$ cat src/rtl/kcpsmx3_inc.sv
// Shared RojoBlaze port-bus definitions: bus widths, interrupt FSM states,
// address offsets above the channel window and error register bit positions.
package kcpsmx3_inc;

  localparam int PORT_WIDTH = 8;
  localparam int PORT_DEPTH = 8;

  typedef enum logic [1:0] {
    IDLE,
    PEND,
    SERVICE
  } irq_state_t;

  // Offsets added to NUM_CH to form the status and error port IDs
  localparam int STATUS_OFS = 0;
  localparam int ERROR_OFS  = 1;

  localparam int ERR_UNDERFLOW = 0;
  localparam int ERR_CAP_OVF   = 1;
  localparam int ERR_STIM_DROP = 2;
  localparam int ERR_BITS      = 3;

endpackage

$ cat src/rtl/rojo_sync_fifo.sv
// Synchronous FIFO with async active-high reset. Pointers carry one extra
// wrap bit so full/empty are distinguished by the MSB compare.
module rojo_sync_fifo #(
  parameter int WIDTH = 8,
  parameter int DEPTH = 8
) (
  input  logic             clk,
  input  logic             reset,
  input  logic             push,
  input  logic [WIDTH-1:0] push_data,
  input  logic             pop,
  output logic             full,
  output logic             empty,
  output logic [WIDTH-1:0] head
);

  localparam int AW = $clog2(DEPTH);

  logic [AW:0]      wr_ptr;
  logic [AW:0]      rd_ptr;
  logic [WIDTH-1:0] mem [DEPTH];
  logic             do_push;
  logic             do_pop;

  assign empty   = (wr_ptr == rd_ptr);
  assign full    = (wr_ptr[AW] != rd_ptr[AW]) && (wr_ptr[AW-1:0] == rd_ptr[AW-1:0]);
  assign head    = mem[rd_ptr[AW-1:0]];
  // A push into a full FIFO is legal when the head leaves on the same edge
  assign do_push = push && (!full || pop);
  assign do_pop  = pop && !empty;

  always_ff @(posedge clk or posedge reset) begin
    if (reset) begin
      wr_ptr <= '0;
      rd_ptr <= '0;
    end else begin
      if (do_push) wr_ptr <= wr_ptr + {{AW{1'b0}}, 1'b1};
      if (do_pop)  rd_ptr <= rd_ptr + {{AW{1'b0}}, 1'b1};
    end
  end

  always_ff @(posedge clk) begin
    if (do_push) mem[wr_ptr[AW-1:0]] <= push_data;
  end

endmodule

$ cat src/rtl/rojo_port_responder.sv
// Multi-channel RojoBlaze port-bus peripheral: RX stimulus FIFOs, capture FIFO
// and interrupt handshake. Define ROJO_PORT_TIMESTAMP_EN to timestamp captures.
module rojo_port_responder #(
  parameter int PORT_WIDTH = kcpsmx3_inc::PORT_WIDTH,
  parameter int PORT_DEPTH = kcpsmx3_inc::PORT_DEPTH,
  parameter int NUM_CH     = 4,
  parameter int RX_DEPTH   = 8,
  parameter int CAP_DEPTH  = 16,
  parameter logic [PORT_WIDTH-1:0] EMPTY_VAL = '1,
  localparam int CHW = (NUM_CH > 1) ? $clog2(NUM_CH) : 1
) (
  input  logic                  clk,
  input  logic                  reset,
  input  logic [PORT_DEPTH-1:0] port_id,
  input  logic                  read_strobe,
  input  logic                  write_strobe,
  input  logic [PORT_WIDTH-1:0] out_port,
  output logic [PORT_WIDTH-1:0] in_port,
  output logic                  interrupt,
  input  logic                  interrupt_ack,
  input  logic                  irq_en,
  input  logic                  stim_valid,
  input  logic [CHW-1:0]        stim_ch,
  input  logic [PORT_WIDTH-1:0] stim_data,
  output logic                  stim_ready,
  output logic                  cap_valid,
  input  logic                  cap_ready,
  output logic [CHW-1:0]        cap_ch,
  output logic [PORT_WIDTH-1:0] cap_data,
  output logic [15:0]           cap_time
);

  import kcpsmx3_inc::*;

  localparam logic [PORT_DEPTH-1:0] CH_LIMIT  = PORT_DEPTH'(NUM_CH);
  localparam logic [PORT_DEPTH-1:0] STATUS_ID = PORT_DEPTH'(NUM_CH + STATUS_OFS);
  localparam logic [PORT_DEPTH-1:0] ERROR_ID  = PORT_DEPTH'(NUM_CH + ERROR_OFS);
`ifdef ROJO_PORT_TIMESTAMP_EN
  localparam int CAP_W = 16 + CHW + PORT_WIDTH;
`else
  localparam int CAP_W = CHW + PORT_WIDTH;
`endif

  logic [PORT_WIDTH-1:0] rx_head [NUM_CH];
  logic [NUM_CH-1:0]     rx_full, rx_empty, rx_pop, rx_push;
  logic [PORT_WIDTH-1:0] status_word;
  logic [ERR_BITS-1:0]   err, err_evt;
  logic                  underflow, sel_full, sel_pop, stim_drop, err_clr;
  logic                  cap_wr, cap_pop, cap_push, cap_full, cap_empty, cap_ovf;
  logic [CAP_W-1:0]      cap_in, cap_head;
  irq_state_t            state;

  for (genvar g = 0; g < NUM_CH; g++) begin : g_rx
    rojo_sync_fifo #(.WIDTH(PORT_WIDTH), .DEPTH(RX_DEPTH)) u_rx (
      .clk(clk), .reset(reset), .push(rx_push[g]), .push_data(stim_data),
      .pop(rx_pop[g]), .full(rx_full[g]), .empty(rx_empty[g]), .head(rx_head[g])
    );
  end

  // Read decode: in_port mux, RX pops, underflow and stimulus channel select
  always_comb begin
    in_port     = EMPTY_VAL;
    rx_pop      = '0;
    underflow   = 1'b0;
    sel_full    = 1'b1;
    sel_pop     = 1'b0;
    status_word = '0;
    for (int n = 0; n < NUM_CH; n++) begin
      status_word[n] = !rx_empty[n];
      if (port_id == PORT_DEPTH'(n)) begin
        in_port = rx_empty[n] ? EMPTY_VAL : rx_head[n];
        if (read_strobe) begin
          if (rx_empty[n]) underflow = 1'b1;
          else             rx_pop[n] = 1'b1;
        end
      end
      if (stim_ch == CHW'(n)) begin
        sel_full = rx_full[n];
        sel_pop  = rx_pop[n];
      end
    end
    if (port_id == STATUS_ID)     in_port = status_word;
    else if (port_id == ERROR_ID) in_port = PORT_WIDTH'(err);
  end

  always_comb begin
    rx_push = '0;
    for (int n = 0; n < NUM_CH; n++)
      rx_push[n] = stim_valid && (stim_ch == CHW'(n)) && (!rx_full[n] || rx_pop[n]);
  end

  assign stim_ready = !sel_full;
  assign stim_drop  = stim_valid && sel_full && !sel_pop;

  assign cap_wr    = write_strobe && (port_id < CH_LIMIT);
  assign cap_pop   = cap_valid && cap_ready;
  assign cap_push  = cap_wr && (!cap_full || cap_pop);
  assign cap_ovf   = cap_wr && cap_full && !cap_pop;
  assign cap_valid = !cap_empty;

`ifdef ROJO_PORT_TIMESTAMP_EN
  logic [15:0] ts_count;

  always_ff @(posedge clk or posedge reset) begin
    if (reset) ts_count <= '0;
    else       ts_count <= ts_count + 16'd1;
  end

  assign cap_in   = {ts_count, port_id[CHW-1:0], out_port};
  assign cap_time = cap_valid ? cap_head[CAP_W-1 -: 16] : 16'd0;
`else
  assign cap_in   = {port_id[CHW-1:0], out_port};
  assign cap_time = 16'd0;
`endif

  assign cap_data = cap_valid ? cap_head[PORT_WIDTH-1:0] : '0;
  assign cap_ch   = cap_valid ? cap_head[PORT_WIDTH +: CHW] : '0;

  rojo_sync_fifo #(.WIDTH(CAP_W), .DEPTH(CAP_DEPTH)) u_cap (
    .clk(clk), .reset(reset), .push(cap_push), .push_data(cap_in),
    .pop(cap_pop), .full(cap_full), .empty(cap_empty), .head(cap_head)
  );

  // A fresh error event outranks the read-clear on the same edge
  assign err_clr = read_strobe && (port_id == ERROR_ID);
  always_comb begin
    err_evt                = '0;
    err_evt[ERR_UNDERFLOW] = underflow;
    err_evt[ERR_CAP_OVF]   = cap_ovf;
    err_evt[ERR_STIM_DROP] = stim_drop;
  end

  always_ff @(posedge clk or posedge reset) begin
    if (reset) err <= '0;
    else       err <= (err & ~{ERR_BITS{err_clr}}) | err_evt;
  end

  always_ff @(posedge clk or posedge reset) begin
    if (reset) begin
      state     <= IDLE;
      interrupt <= 1'b0;
    end else begin
      case (state)
        IDLE: begin
          if (irq_en && !(&rx_empty)) begin
            state     <= PEND;
            interrupt <= 1'b1;
          end
        end
        PEND: begin
          if (!irq_en) begin
            state     <= IDLE;
            interrupt <= 1'b0;
          end else if (interrupt_ack) begin
            state     <= SERVICE;
            interrupt <= 1'b0;
          end
        end
        SERVICE: begin
          interrupt <= 1'b0;
          if (read_strobe && (port_id == STATUS_ID)) state <= IDLE;
        end
        default: begin
          state     <= IDLE;
          interrupt <= 1'b0;
        end
      endcase
    end
  end

endmodule

$ cat config.mk
export PLATFORM = ihp-sg13g2
export DESIGN_NAME = rojo_port_responder
export DESIGN_NICKNAME = d
export VERILOG_FILES = /design/src/rtl/kcpsmx3_inc.sv /design/src/rtl/rojo_sync_fifo.sv /design/src/rtl/rojo_port_responder.sv
export SDC_FILE = /design/constraint.sdc
export NUM_CORES = 1
export LEC_CHECK = 0
export BUFFER_PORTS_ARGS = -buffer_cell sg13g2_buf_2
export CORE_MARGIN = 20
export CORE_UTILIZATION = 60
export DETAILED_ROUTE_END_ITERATION = 8
export PLACE_DENSITY = 0.87
export SYNTH_ARGS = -nofsm -noshare
export SYNTH_HDL_FRONTEND = slang
export SYNTH_SLANG_ARGS = --single-unit
$ cat constraint.sdc
create_clock -name clk -period 1.95 [get_ports clk]
set_input_delay 0.2925 -clock clk [delete_from_list [all_inputs] [get_ports clk]]
set_output_delay 0.2925 -clock clk [all_outputs]
set_load 0.02 [all_outputs]
== After elaboration in Yosys (flattened, before gate mapping) ==
Memory sizes are Yosys's and may differ from the RTL's.
Index checks and enable logic that the tools add are counted.
Storage, ports and cells
  flip-flop bits (word level): 48
  latch bits: 0
  memory bits (writable): 416
  memory bits (read-only): 0
  bits of input ports: 34
  output and inout bits: 37
  logic and storage cells: 181
  memories kept: 5
Memory list
  u_cap.mem: depth 16, width 10, read ports 1, clocked after Yosys merged registers in 0, write ports 1, line rojo_sync_fifo.sv:21  | logic [WIDTH-1:0] mem [DEPTH];
  g_rx[0].u_rx.mem: depth 8, width 8, read ports 1, clocked after Yosys merged registers in 0, write ports 1, line rojo_sync_fifo.sv:21
  g_rx[1].u_rx.mem: depth 8, width 8, read ports 1, clocked after Yosys merged registers in 0, write ports 1, line rojo_sync_fifo.sv:21
  g_rx[2].u_rx.mem: depth 8, width 8, read ports 1, clocked after Yosys merged registers in 0, write ports 1, line rojo_sync_fifo.sv:21
  g_rx[3].u_rx.mem: depth 8, width 8, read ports 1, clocked after Yosys merged registers in 0, write ports 1, line rojo_sync_fifo.sv:21
Operators by class
  add/sub/neg operators: 10
  $mul: 0
  divide/modulo/power cells: 0
  $lt $le $gt $ge: 1
  equality and inequality tests: 28
  shifts and indexed selects: 0
  mux-type cells: 63
  bitwise logic cells: 3
  reductions and logical operators: 58
Operators with widths (count)
  8-bit 2-to-1 mux: 11
  1-bit 2-to-1 mux: 45
  1-bit logical AND: 33
  4-bit by 1-bit adder with 4-bit output, second input constant: 8
  4-bit equality test: 5
  8-bit by 2-bit equality test with 1-bit output, second input constant: 2
  8-bit by 3-bit equality test with 1-bit output, second input constant: 2
  1-bit zero test: 14
  3-bit equality test: 4
  5-bit by 1-bit adder with 5-bit output, second input constant: 2
  2-bit 2-to-1 mux: 5
  8-bit by 1-bit equality test with 1-bit output, second input constant: 1
  8-bit zero test: 1
  8-bit by 3-bit < comparator with 1-bit output, second input constant: 1
  2-bit equality test, second input constant: 3
  2-bit one-hot mux with 3 select lines: 1
  5-bit equality test: 1
  1-bit logical OR: 5
  1-bit != test: 5
  2-bit by 1-bit equality test with 1-bit output, second input constant: 2
  2-bit zero test: 2
  2-bit != test, second input constant: 2
  4-bit AND reduction: 1
  3-bit AND: 1
  6 further kinds: 6

== Longest topological paths before layout ==
Gate-level depths: netlist of the first run.
  depth after elaboration: 14
  mapped depth: 9

== Cells and area by module ==
Synthesis of the first run repeated with hierarchy kept, for this count alone.
Unflattened totals
  cell total of the unflattened synthesis: 1708
  area total of the unflattened synthesis: 42019.2 um2
By module, submodules not included
  rojo_sync_fifo at g_rx[0].u_rx ...: times used 4, cells each 239, area each 6305.0 um2, sequential area each 3527.2 um2
  rojo_sync_fifo at u_cap: times used 1, cells each 572, area each 14858.0 um2, sequential area each 8328.1 um2
  rojo_port_responder: times used 1, cells each 180, area each 1941.2 um2, sequential area each 293.9 um2

== Worst setup path after synthesis of the first run ==
OpenSTA, ideal clock, no wires.
  path kind: flip-flop to output port
  from: register u_cap.rd_ptr[0]
  to: output cap_ch[0]
  arrival: 1177 ps
  data required time: 1657 ps
  slack: 480 ps
  stages on the path, launching flop included: 6
  path buffers: 2
  cell sequence: dfrbpq_1 buf_2 buf_1 mux4_1 mux4_1 and2_1
Between the ends
  word-level cells in the longest chain between the ends: 2
  elaborated cells on any way between the ends: 3
RTL lines
  start, declared: line rojo_sync_fifo.sv:20  | logic [AW:0] rd_ptr;
  start signal, assigned: line rojo_sync_fifo.sv:38  | if (do_pop) rd_ptr <= rd_ptr + {{AW{1'b0}}, 1'b1};
  memory 16 x 10 bit or 5-bit equality test (tied branches)
  2-bit 2-to-1 mux *: line rojo_port_responder.sv:117  | assign cap_ch = cap_valid ? cap_head[PORT_WIDTH +: CHW] : '0;
  end, declared: line rojo_port_responder.sv:28  | output logic [CHW-1:0] cap_ch,
Mark *: on every way between the ends. The rest lies on a longest branch, timed or not.

== Worst setup path in the final report of the first run ==
  from: register g_rx[1].u_rx.rd_ptr[0]
  to: output in_port[1]
Between the ends
  word-level cells in the longest chain between the ends: 7
  elaborated cells on any way between the ends: 9
RTL lines
  start, declared: line rojo_sync_fifo.sv:20
  start signal, assigned: line rojo_sync_fifo.sv:38
  memory 8 x 8 bit or 4-bit equality test (tied branches)
  8-bit 2-to-1 mux: line rojo_port_responder.sv:71  | in_port = rx_empty[n] ? EMPTY_VAL : rx_head[n];
  8-bit 2-to-1 mux (3 in a row): line rojo_port_responder.sv:70  | if (port_id == PORT_DEPTH'(n)) begin
  8-bit 2-to-1 mux: line rojo_port_responder.sv:83  | else if (port_id == ERROR_ID) in_port = PORT_WIDTH'(err);
  8-bit 2-to-1 mux *: line rojo_port_responder.sv:82  | if (port_id == STATUS_ID) in_port = status_word;
  end, declared: line rojo_port_responder.sv:18  | output logic [PORT_WIDTH-1:0] in_port,
Marked as above.

==> reports/metrics.cfg, run 1 <==
[run_status]
status = finished, violations left
violations = max-fanout violations, negative setup slack

[min_path]
hold_path_depth = 3
hold_class = input port to register

[logic_synthesis]
synth_comb_area_leader = multiplexers
synth_cells = 1585
synth_xor_area_share_pct = 2.37
synth_area_um2 = 41100
synth-compound-area-share_pct = 1.70
synthMuxAreaShare_pct = 29.4
syn_avg_cell_area_um2 = 25.9
synth-simple-area-share_pct = 5.49
ys.flop_type = dfrbpq_1
seq_area_frac_synth_pct = 55.4
ys_ff_latch = 464
yosys_warnings = 1
synth.distinct_cells = 37

[cells_and_area]
finalInstanceArea_um2 = 48900
fin_nets = 2221
diodes = 0
area_growth_pct = 19.0
stdcell_count = 2191
drive_above_1_share_pct = 13.2
fillCellCount = 2474

[timing]
clock_skew_ns = 0.00728
min_period_ns = 2.01
drv_fanout = 1
fmax_ghz = 0.497
report.final.slew_viol_count = 0
period_share_pct = 103
rsz0062_at_grt = yes
fin_hold_ws_ns = 0.0940
final_hold_viol_count = 0
setup_viol = 4
slew_headroom_pct = 84.4
worst_pin_slew_ns = 0.390
worst_slack_ns = -0.0602

[critical_path]
critPathCaptureType = output port
cp.required_ns = 1.66
reg2regPathDepth = 7
startpoint_type = register
cp.arrival_ns = 1.72
setup.worst_path.class = register to output port
path_max_fanout = 7

[routing]
wl_um = 74500
firstDrtPassIters = 5
drtIter0Drc = 807
drc = 0
ant_nets = 0
wl_per_cell_um = 34.0
vias = 14000
via_per_inst = 6.38

[pwr]
power_density_nw_per_um2 = 657
leakagePower_nw = 1550
p_total_mw = 32.1
ir_worst_vdd_uv = 12900

[cts]
insertion_delay_ns = 0.40
cts.sinks = 464
root_buffer = buf_8
cts_tree = done
cts.htree.levels = 4
cts_buffers = 75
path_clk_slew_ns = 0.02
clk_path_buf_depth = 3

[place]
placed_area_um2 = 44500
dp_hpwl_um = 53100
gp_congestion = 0.482
place_ws_ns = 0.0340
io_buffer_count = 54
dp_cells = 2087

[grt]
grt_pass1_wl_um = 113000
grt-ovfl-total = 0
antenna_found_initial = 0
grt_max_degree = 17
grt_pass1_vias = 14800
grt_usage_pct = 10.7

[die]
die_h_um = 302
taps = 0
dieArea_um2 = 90900
coreArea_um2 = 67100
die_width_um = 302
ios = 71
row_count = 68
start_util_pct = 61.2

[run]
drv_cap = 0

==> cell type report <==
type                            count  area [um2]  share of cell area [%]
Clock buffer                       81        3650                    7.48
Inverter                           20         109                   0.223
Timing Repair Buffer              306        3160                    6.47
Sequential cell                   464       22800                    46.6
Tie cell                          432        3140                    6.42
Multi-Input combinational cell    888       16000                    32.8
==> stage by stage <==
stage | util (%) | TNS (ns)
floorplan | - | 0
global placement | 66.4 | 0
detailed placement | 66.4 | 0
CTS | 72.6 | -0.178
global route | 72.8 | -0.971
finish | 72.8 | -0.150
==> sequential cells by signal, summed over array words and instances (netlist names), 2 cells and up <==
register / count
u_cap.mem: 160
state: 2
g_rx.u_rx.rd_ptr: 16
g_rx.u_rx.mem: 256
u_cap.rd_ptr: 5
g_rx.u_rx.wr_ptr: 16
err: 3
u_cap.wr_ptr: 5
==> cell usage after synthesis (all sizes together), types with 7 or more instances <==
cell type	instances	area (um2)
nand4	31	337
and4	11	160
mux4	116	4420
and2	21	191
nor2b	13	122
inv	20	109
a21o	7	88.9
nor3	14	142
o21ai	34	308
buf	211	2210
nand2b	28	254
nand3	26	236
dfrbpq	464	22700
a22oi	11	119
mux2	421	7640
a21oi	13	123
nor4	22	381
xor2	28	406
xnor2	39	566
nor2	13	102
nand2	22	160
==> per-layer routing <==
metal   routed length (um)  global-route usage (%)  vias to the layer above
Metal1                   -                       -                     6989
Metal2               41600                    28.1                     6578
Metal3               29600                    15.4                      399
Metal4                3140                   0.538                       12
Metal5                  89                       0                        -
==> worst max-delay path, cell delays in order, from the launching register on <==
cell	delay, ns
dfrbpq_2	0.22
buf_2	0.09
xor2_1	0.13
nor4_2	0.21
nor2_2	0.16
a221oi_1	0.19
a21o_1	0.19
buf_2	0.13
==> path summary, 6_finish.rpt <==
check	start	to	slack [ns]
worst min register to register	u_cap.wr_ptr[4]$_DFFE_PP0P_	u_cap.wr_ptr[4]$_DFFE_PP0P_	0.29
max in group asynchronous	reset	g_rx[1].u_rx.rd_ptr[2]$_DFFE_PP0P_	1.23
worst min-delay path	irq_en	state[1]$_DFFE_PP0P_	0.09
min in group asynchronous	reset	u_cap.wr_ptr[4]$_DFFE_PP0P_	0.23
worst max register to register	g_rx[0].u_rx.wr_ptr[0]$_DFFE_PP0P_	g_rx[0].u_rx.mem[2][3]$_DFFE_PP_	0.17
worst max-delay path	g_rx[1].u_rx.rd_ptr[0]$_DFFE_PP0P_	in_port[1]	-0.06
==> logic make-up after synthesis <==
group                     after synthesis
xor gates and xnor gates               67
DFF                                   464
and+or+nand+nor                       215
AOI/OAI and AO/OA                      69
buffers and inverters                 231
other                                   2
muxes                                 537
==> power by group <==
part           switching, mW  internal, mW  total, mW
Clock                   2.89          5.99       8.89
Combinational           2.04          3.58       5.62
Sequential              1.11          16.5       17.6
Total                   6.04          26.0       32.1
==> cell usage in the layout (no fill, tap or decap), types with 6 or more instances in the layout <==
master    synthesis  routed
nand2_1          22      22
buf_1           108     145
and2_1           21      20
nand3_1          26      26
nor2_1           11       9
tielo             1      16
dfrbpq_1        464     448
nand2b_1         28      28
and4_1           11      11
buf_4            40      22
xnor2_1          39      39
mux4_1          116     116
a21o_1            7       6
mux2_1          421     421
a21oi_1          12      11
nor4_2           13      16
inv_1            20      20
nor2b_1          12      12
tiehi             1     416
dfrbpq_2          0      16
buf_2            44     107
buf_16            0      83
nand4_1          31      31
a22oi_1          11      11
nor3_1           12      11
buf_8            19      30
nor4_1            9       6
o21ai_1          34      34
xor2_1           28      28
==> what timing repair did <==
action,CTS,global route
hold buffers,0,0
endpoints found under the setup margin,20,19
resized for setup,66,23
pin swaps,20,16
gates cloned,0,0
setup buffers,19,4
Note: power is estimated with default switching activity, not from simulation.
==> inputs of run 2 (changes only) <==
--- a/config.mk
+++ b/config.mk
@@ -10,6 +10,7 @@
 export CORE_UTILIZATION = 60
 export DETAILED_ROUTE_END_ITERATION = 8
 export PLACE_DENSITY = 0.87
+export SLEW_MARGIN = 5
 export SYNTH_ARGS = -nofsm -noshare
 export SYNTH_HDL_FRONTEND = slang
 export SYNTH_SLANG_ARGS = --single-unit
==> constraint.sdc (replaced) <==
create_clock -name clk -period 1.95 [get_ports clk]
set_input_delay 0.4875 -clock clk [delete_from_list [all_inputs] [get_ports clk]]
set_output_delay 0.4875 -clock clk [all_outputs]
set_load 0.02 [all_outputs]
==> reports/metrics.cfg, run 2 (synthesized netlist as in run 1, its figures left out) <==
[timing]
fin_hold_ws_ns = 0.286
period_share_pct = 115
setup_viol = 17
fmax_ghz = 0.447
drv_fanout = 1
rsz0062_at_grt = yes
report.final.slew_viol_count = 0
final_hold_viol_count = 0
min_period_ns = 2.24
worst_pin_slew_ns = 0.302
slew_headroom_pct = 88.0
worst_slack_ns = -0.286
clock_skew_ns = 0.00682

[pwr]
p_int_mw = 26.3
ir_worst_vdd_uv = 12200
leakagePower_nw = 1520
switching_share_pct = 18.9
pwr-share-clk_pct = 27.5
p_total_mw = 32.4
p_switching_mw = 6.13
power_frac_comb_pct = 18.5
power_density_nw_per_um2 = 649
seqPwrFrac_pct = 54.1

[run]
drv_cap = 0

[critical_path]
cp.arrival_ns = 1.75
path_max_fanout = 7
critPathCaptureType = output port
setup.worst_path.class = register to output port
rr_endpoint = u_cap.mem[0][9]$_DFFE_PP_
r2r_setup_slack_ns = 0.22
cp.required_ns = 1.46
reg2reg_from = u_cap.rd_ptr[0]$_DFFE_PP0P_
startpoint_type = register
reg2regPathDepth = 10

[routing]
wl_um = 75800
drtIter0Drc = 753
wl_per_cell_um = 33.8
ant_nets = 0
vias = 14400
via_per_inst = 6.41
drc = 0
firstDrtPassIters = 4

[die]
ios = 71
dieArea_um2 = 90900
coreArea_um2 = 67100
row_count = 68
die_h_um = 302
die_width_um = 302
start_util_pct = 61.2
taps = 0

[min_path]
hold_path_depth = 2
hold_path_end = interrupt$_DFFE_PP0P_
hold_class = register to register
hp-start = interrupt$_DFFE_PP0P_

[grt]
grt-ovfl-total = 0
grt_max_degree = 17
grt_usage_pct = 10.8
grt_pass1_wl_um = 115000
grt_pass1_vias = 15200
antenna_found_initial = 0

[cts]
cts.htree.levels = 4
clk_path_buf_depth = 3
insertion_delay_ns = 0.41
cts_buffers = 75
path_clk_slew_ns = 0.02
root_buffer = buf_8
cts-hold-fix-buffers = 0
cts.sinks = 464
cts_tree = done

[cells_and_area]
fin_nets = 2275
largest_reg_flops = 256
area_growth_pct = 21.9
diodes = 0
layout_commonest_cell = dfrbpq_1
final_cell_mix = 450 x dfrbpq_1, 421 x mux2_1, 416 x tiehi
fillCellCount = 2366
drive_above_1_share_pct = 14.1

[place]
place_ws_ns = -0.130
dp_hpwl_um = 53600
io_buffer_count = 54
gp_congestion = 0.493

[run_status]
violations = max-fanout violations, negative setup slack
status = finished, violations left

[run 2: cell count changes in the layout (fill, tap and decap cells not counted), moves of 3 or more]
cell	delta
buf_4	+5
buf_8	+32
buf_16	+6
and2_1	-3
and2_2	+3
buf_2	-16
buf_1	+27
[run 2: stage by stage]
stage | util [%] | cells | area, um2 | TNS (ns)
2_1_floorplan | - | 2015 | 44200 | 0
5_1_grt | 74.5 | 2245 | 50000 | -4.32
4_1_cts | 74.1 | 2231 | 49700 | -3.04
3_3_place_gp | 67.6 | 2132 | 45300 | -0.876
6_report | 74.5 | 2245 | 50000 | -2.08
3_5_place_dp | 67.6 | 2132 | 45300 | -2.03
[run 2: power by group through the flow]
| stage | Sequential, mW | Combinational (mW) | Clock (mW) |
|---|---|---|---|
| after floorplan | 17.1 | 4.62 | 0 |
| after global placement | 17.4 | 5.23 | 0 |
| after detailed placement | 17.6 | 5.39 | 0 |
| after CTS | 17.5 | 5.86 | 8.94 |
| after global routing | 17.7 | 6.32 | 9.30 |
| final | 17.5 | 5.99 | 8.92 |
[run 2: layout make-up]
cell class              count  area (um2)  share of cell area [%]
flip-flops and latches    464       22800                    45.5
multi-input cells         888       16100                    32.1
repair buffers            360        4310                    8.62
clock buffers              81        3650                    7.30
tie cells                 432        3140                    6.27
inverters                  20         114                   0.229
[run 2: routing by layer]
metal,wire (um),track usage [%]
Metal5,3,0
Metal2,43200,28.7
Metal3,29600,15.3
Metal4,3020,0.562
[run 2: how the worst max path moves through the flow]
stage,startpoint,end,slack (ns),cells past startpoint
after floorplan,port_id[1],in_port[1],0.12,8
after global placement,port_id[7],in_port[7],-0.11,9
after detailed placement,port_id[7],in_port[7],-0.13,9
after CTS,g_rx[1].u_rx.rd_ptr[0]$_DFFE_PP0P_,in_port[6],-0.30,8
after global routing,g_rx[1].u_rx.rd_ptr[0]$_DFFE_PP0P_,in_port[3],-0.39,8
final,g_rx[0].u_rx.wr_ptr[2]$_DFFE_PP0P_,in_port[0],-0.29,8
[run 2: what timing repair did]
| item | 4_1_cts | 5_1_grt |
|---|---|---|
| gates resized for setup | 75 | 25 |
| endpoints found under the setup margin | 20 | 20 |
| setup buffers | 18 | 15 |
| pin swaps | 22 | 22 |
[run 2: worst max-delay path, stage by stage, from the launching register on]
cell,delay (ns)
dfrbpq_1,0.26
xor2_1,0.22
nor4_2,0.07
buf_2,0.10
buf_2,0.10
mux2_1,0.13
a22oi_1,0.18
and3_1,0.18
buf_2,0.11
==> inputs of run 3 (changes only) <==
--- a/config.mk
+++ b/config.mk
@@ -9,7 +9,7 @@
 export CORE_MARGIN = 20
 export CORE_UTILIZATION = 60
 export DETAILED_ROUTE_END_ITERATION = 8
-export PLACE_DENSITY = 0.87
+export PLACE_DENSITY_LB_ADDON = 0.1
 export SLEW_MARGIN = 5
 export SYNTH_ARGS = -nofsm -noshare
 export SYNTH_HDL_FRONTEND = slang
==> reports/metrics.cfg, run 3 (synthesized netlist as in run 1, its figures left out) <==
[cells_and_area]
fillCellCount = 2487
layout_commonest_cell = dfrbpq_1
drive_above_1_share_pct = 14.6
largest_reg_flops = 256
diodes = 0
finalInstanceArea_um2 = 50200
area_growth_pct = 22.2
fin_nets = 2276
final_util_pct = 74.7
final_cell_mix = 453 x dfrbpq_1, 421 x mux2_1, 416 x tiehi

[critical_path]
setup.worst_path.class = register to output port
startpoint_type = register
cp.arrival_ns = 1.69
cp.required_ns = 1.46
path_max_fanout = 8
critPathCaptureType = output port

[grt]
grt_pass1_wl_um = 109000
grt_pass1_vias = 14700
grt_usage_pct = 10.4
grt-ovfl-total = 0
grt_max_degree = 17
antenna_found_initial = 0

[timing]
clock_skew_ns = 0.00844
drv_fanout = 1
final_hold_viol_count = 0
slew_headroom_pct = 87.5
period_share_pct = 112
worst_slack_ns = -0.225
worst_pin_slew_ns = 0.314
setup_viol = 19
fmax_ghz = 0.460
min_period_ns = 2.18
report.final.slew_viol_count = 0
rsz0062_at_grt = yes

[cts]
clk_path_buf_depth = 3
path_clk_slew_ns = 0.02
insertion_delay_ns = 0.40
cts.htree.levels = 4
cts_tree = done
cts_buffers = 75
cts.sinks = 464
root_buffer = buf_8
cts-hold-fix-buffers = 0

[run]
drv_cap = 0

[die]
die_width_um = 302
dieArea_um2 = 90900
taps = 0
row_count = 68
coreArea_um2 = 67100
start_util_pct = 61.2
die_h_um = 302
ios = 71

[routing]
firstDrtPassIters = 4
drtIter0Drc = 630
wl_metal3_um = 30200
drt-metal2-wl_um = 40400
drc = 0
vias = 13800
via_per_inst = 6.16
wl_per_cell_um = 32.2
ant_nets = 0
wl_um = 72400
wl_metal4_um = 1780

[pwr]
p_total_mw = 32.4
power_density_nw_per_um2 = 645
ir_worst_vdd_uv = 15700
leakagePower_nw = 1490

[place]
io_buffer_count = 54
placed_area_um2 = 45300
gp_congestion = 0.507
dp_hpwl_um = 53100

[run_status]
status = finished, violations left
violations = max-fanout violations, negative setup slack

[min_path]
hold_class = input port to register

==> run 3: cell types whose count changed in the layout (fill, tap and decap cells not counted), sizes merged <==
cell and change:
buf +1
==> run 3: area by class of cell <==
type                       instances  area, um2  share of cell area, %
timing repair buffer             361       4470                   8.91
tie                              432       3140                   6.25
clock buffer                      81       3650                   7.28
inverter                          20        109                  0.217
sequential                       464      22800                   45.3
multi-input combinational        888      16100                   32.0
==> run 3: worst max-delay path: stages, from the launching register on <==
cell and delay [ns]:
dfrbpq_2 0.21, buf_16 0.10, buf_8 0.07, mux4_1 0.20, nand2b_1 0.09, o21ai_1 0.06
buf_2 0.10, a22oi_1 0.16, and3_2 0.21, buf_8 0.09
==> run 3: routing by layer <==
| layer | GRT usage (%) | vias up | share of wire [%] |
|---|---|---|---|
| Metal3 | 15.6 | 230 | 42 |
| Metal2 | 26.9 | 6517 | 56 |
| Metal1 | - | 7096 | - |
| Metal5 | 0 | - | 0 |
| Metal4 | 0.203 | 0 | 2.5 |
==> run 3: worst paths after layout <==
check / startpoint / end / slack, ns / depth (start not counted)
worst max-delay path: g_rx[1].u_rx.rd_ptr[0]$_DFFE_PP0P_ / in_port[0] / -0.23 / 9
worst min-delay path: interrupt_ack / state[1]$_DFFE_PP0P_ / 0.29 / 3
worst max register to register: u_cap.rd_ptr[0]$_DFFE_PP0P_ / u_cap.mem[9][5]$_DFFE_PP_ / 0.29 / 10
worst min register to register: u_cap.wr_ptr[4]$_DFFE_PP0P_ / u_cap.wr_ptr[4]$_DFFE_PP0P_ / 0.29 / 1
max in group asynchronous: reset / state[1]$_DFFE_PP0P_ / 1.03 / 4
min in group asynchronous: reset / u_cap.wr_ptr[4]$_DFFE_PP0P_ / 0.52 / 2
==> run 3: report_power, final <==
part / switching (mW) / total, mW / internal, mW
sequential: 0.971 / 17.4 / 16.5
clock: 2.89 / 8.89 / 5.99
combinational: 2.10 / 6.04 / 3.93
total: 5.96 / 32.4 / 26.4
==> run 3: timing repair <==
action,CTS,global route
pin swaps,26,6
gates resized for setup,93,12
endpoints found under the setup margin,20,20
setup buffers,28,6
==> run 3: stage by stage <==
stage	cells	setup TNS (ns)	hold slack, ns	setup slack [ns]
final	2246	-1.92	0.287	-0.225
after global routing	2246	-4.05	0.255	-0.316
after CTS	2240	-2.48	0.255	-0.252
after detailed placement	2133	-14.59	0.283	-0.154
after global placement	2133	-9.62	0.280	-0.142
after floorplan	2015	0	0.268	0.121
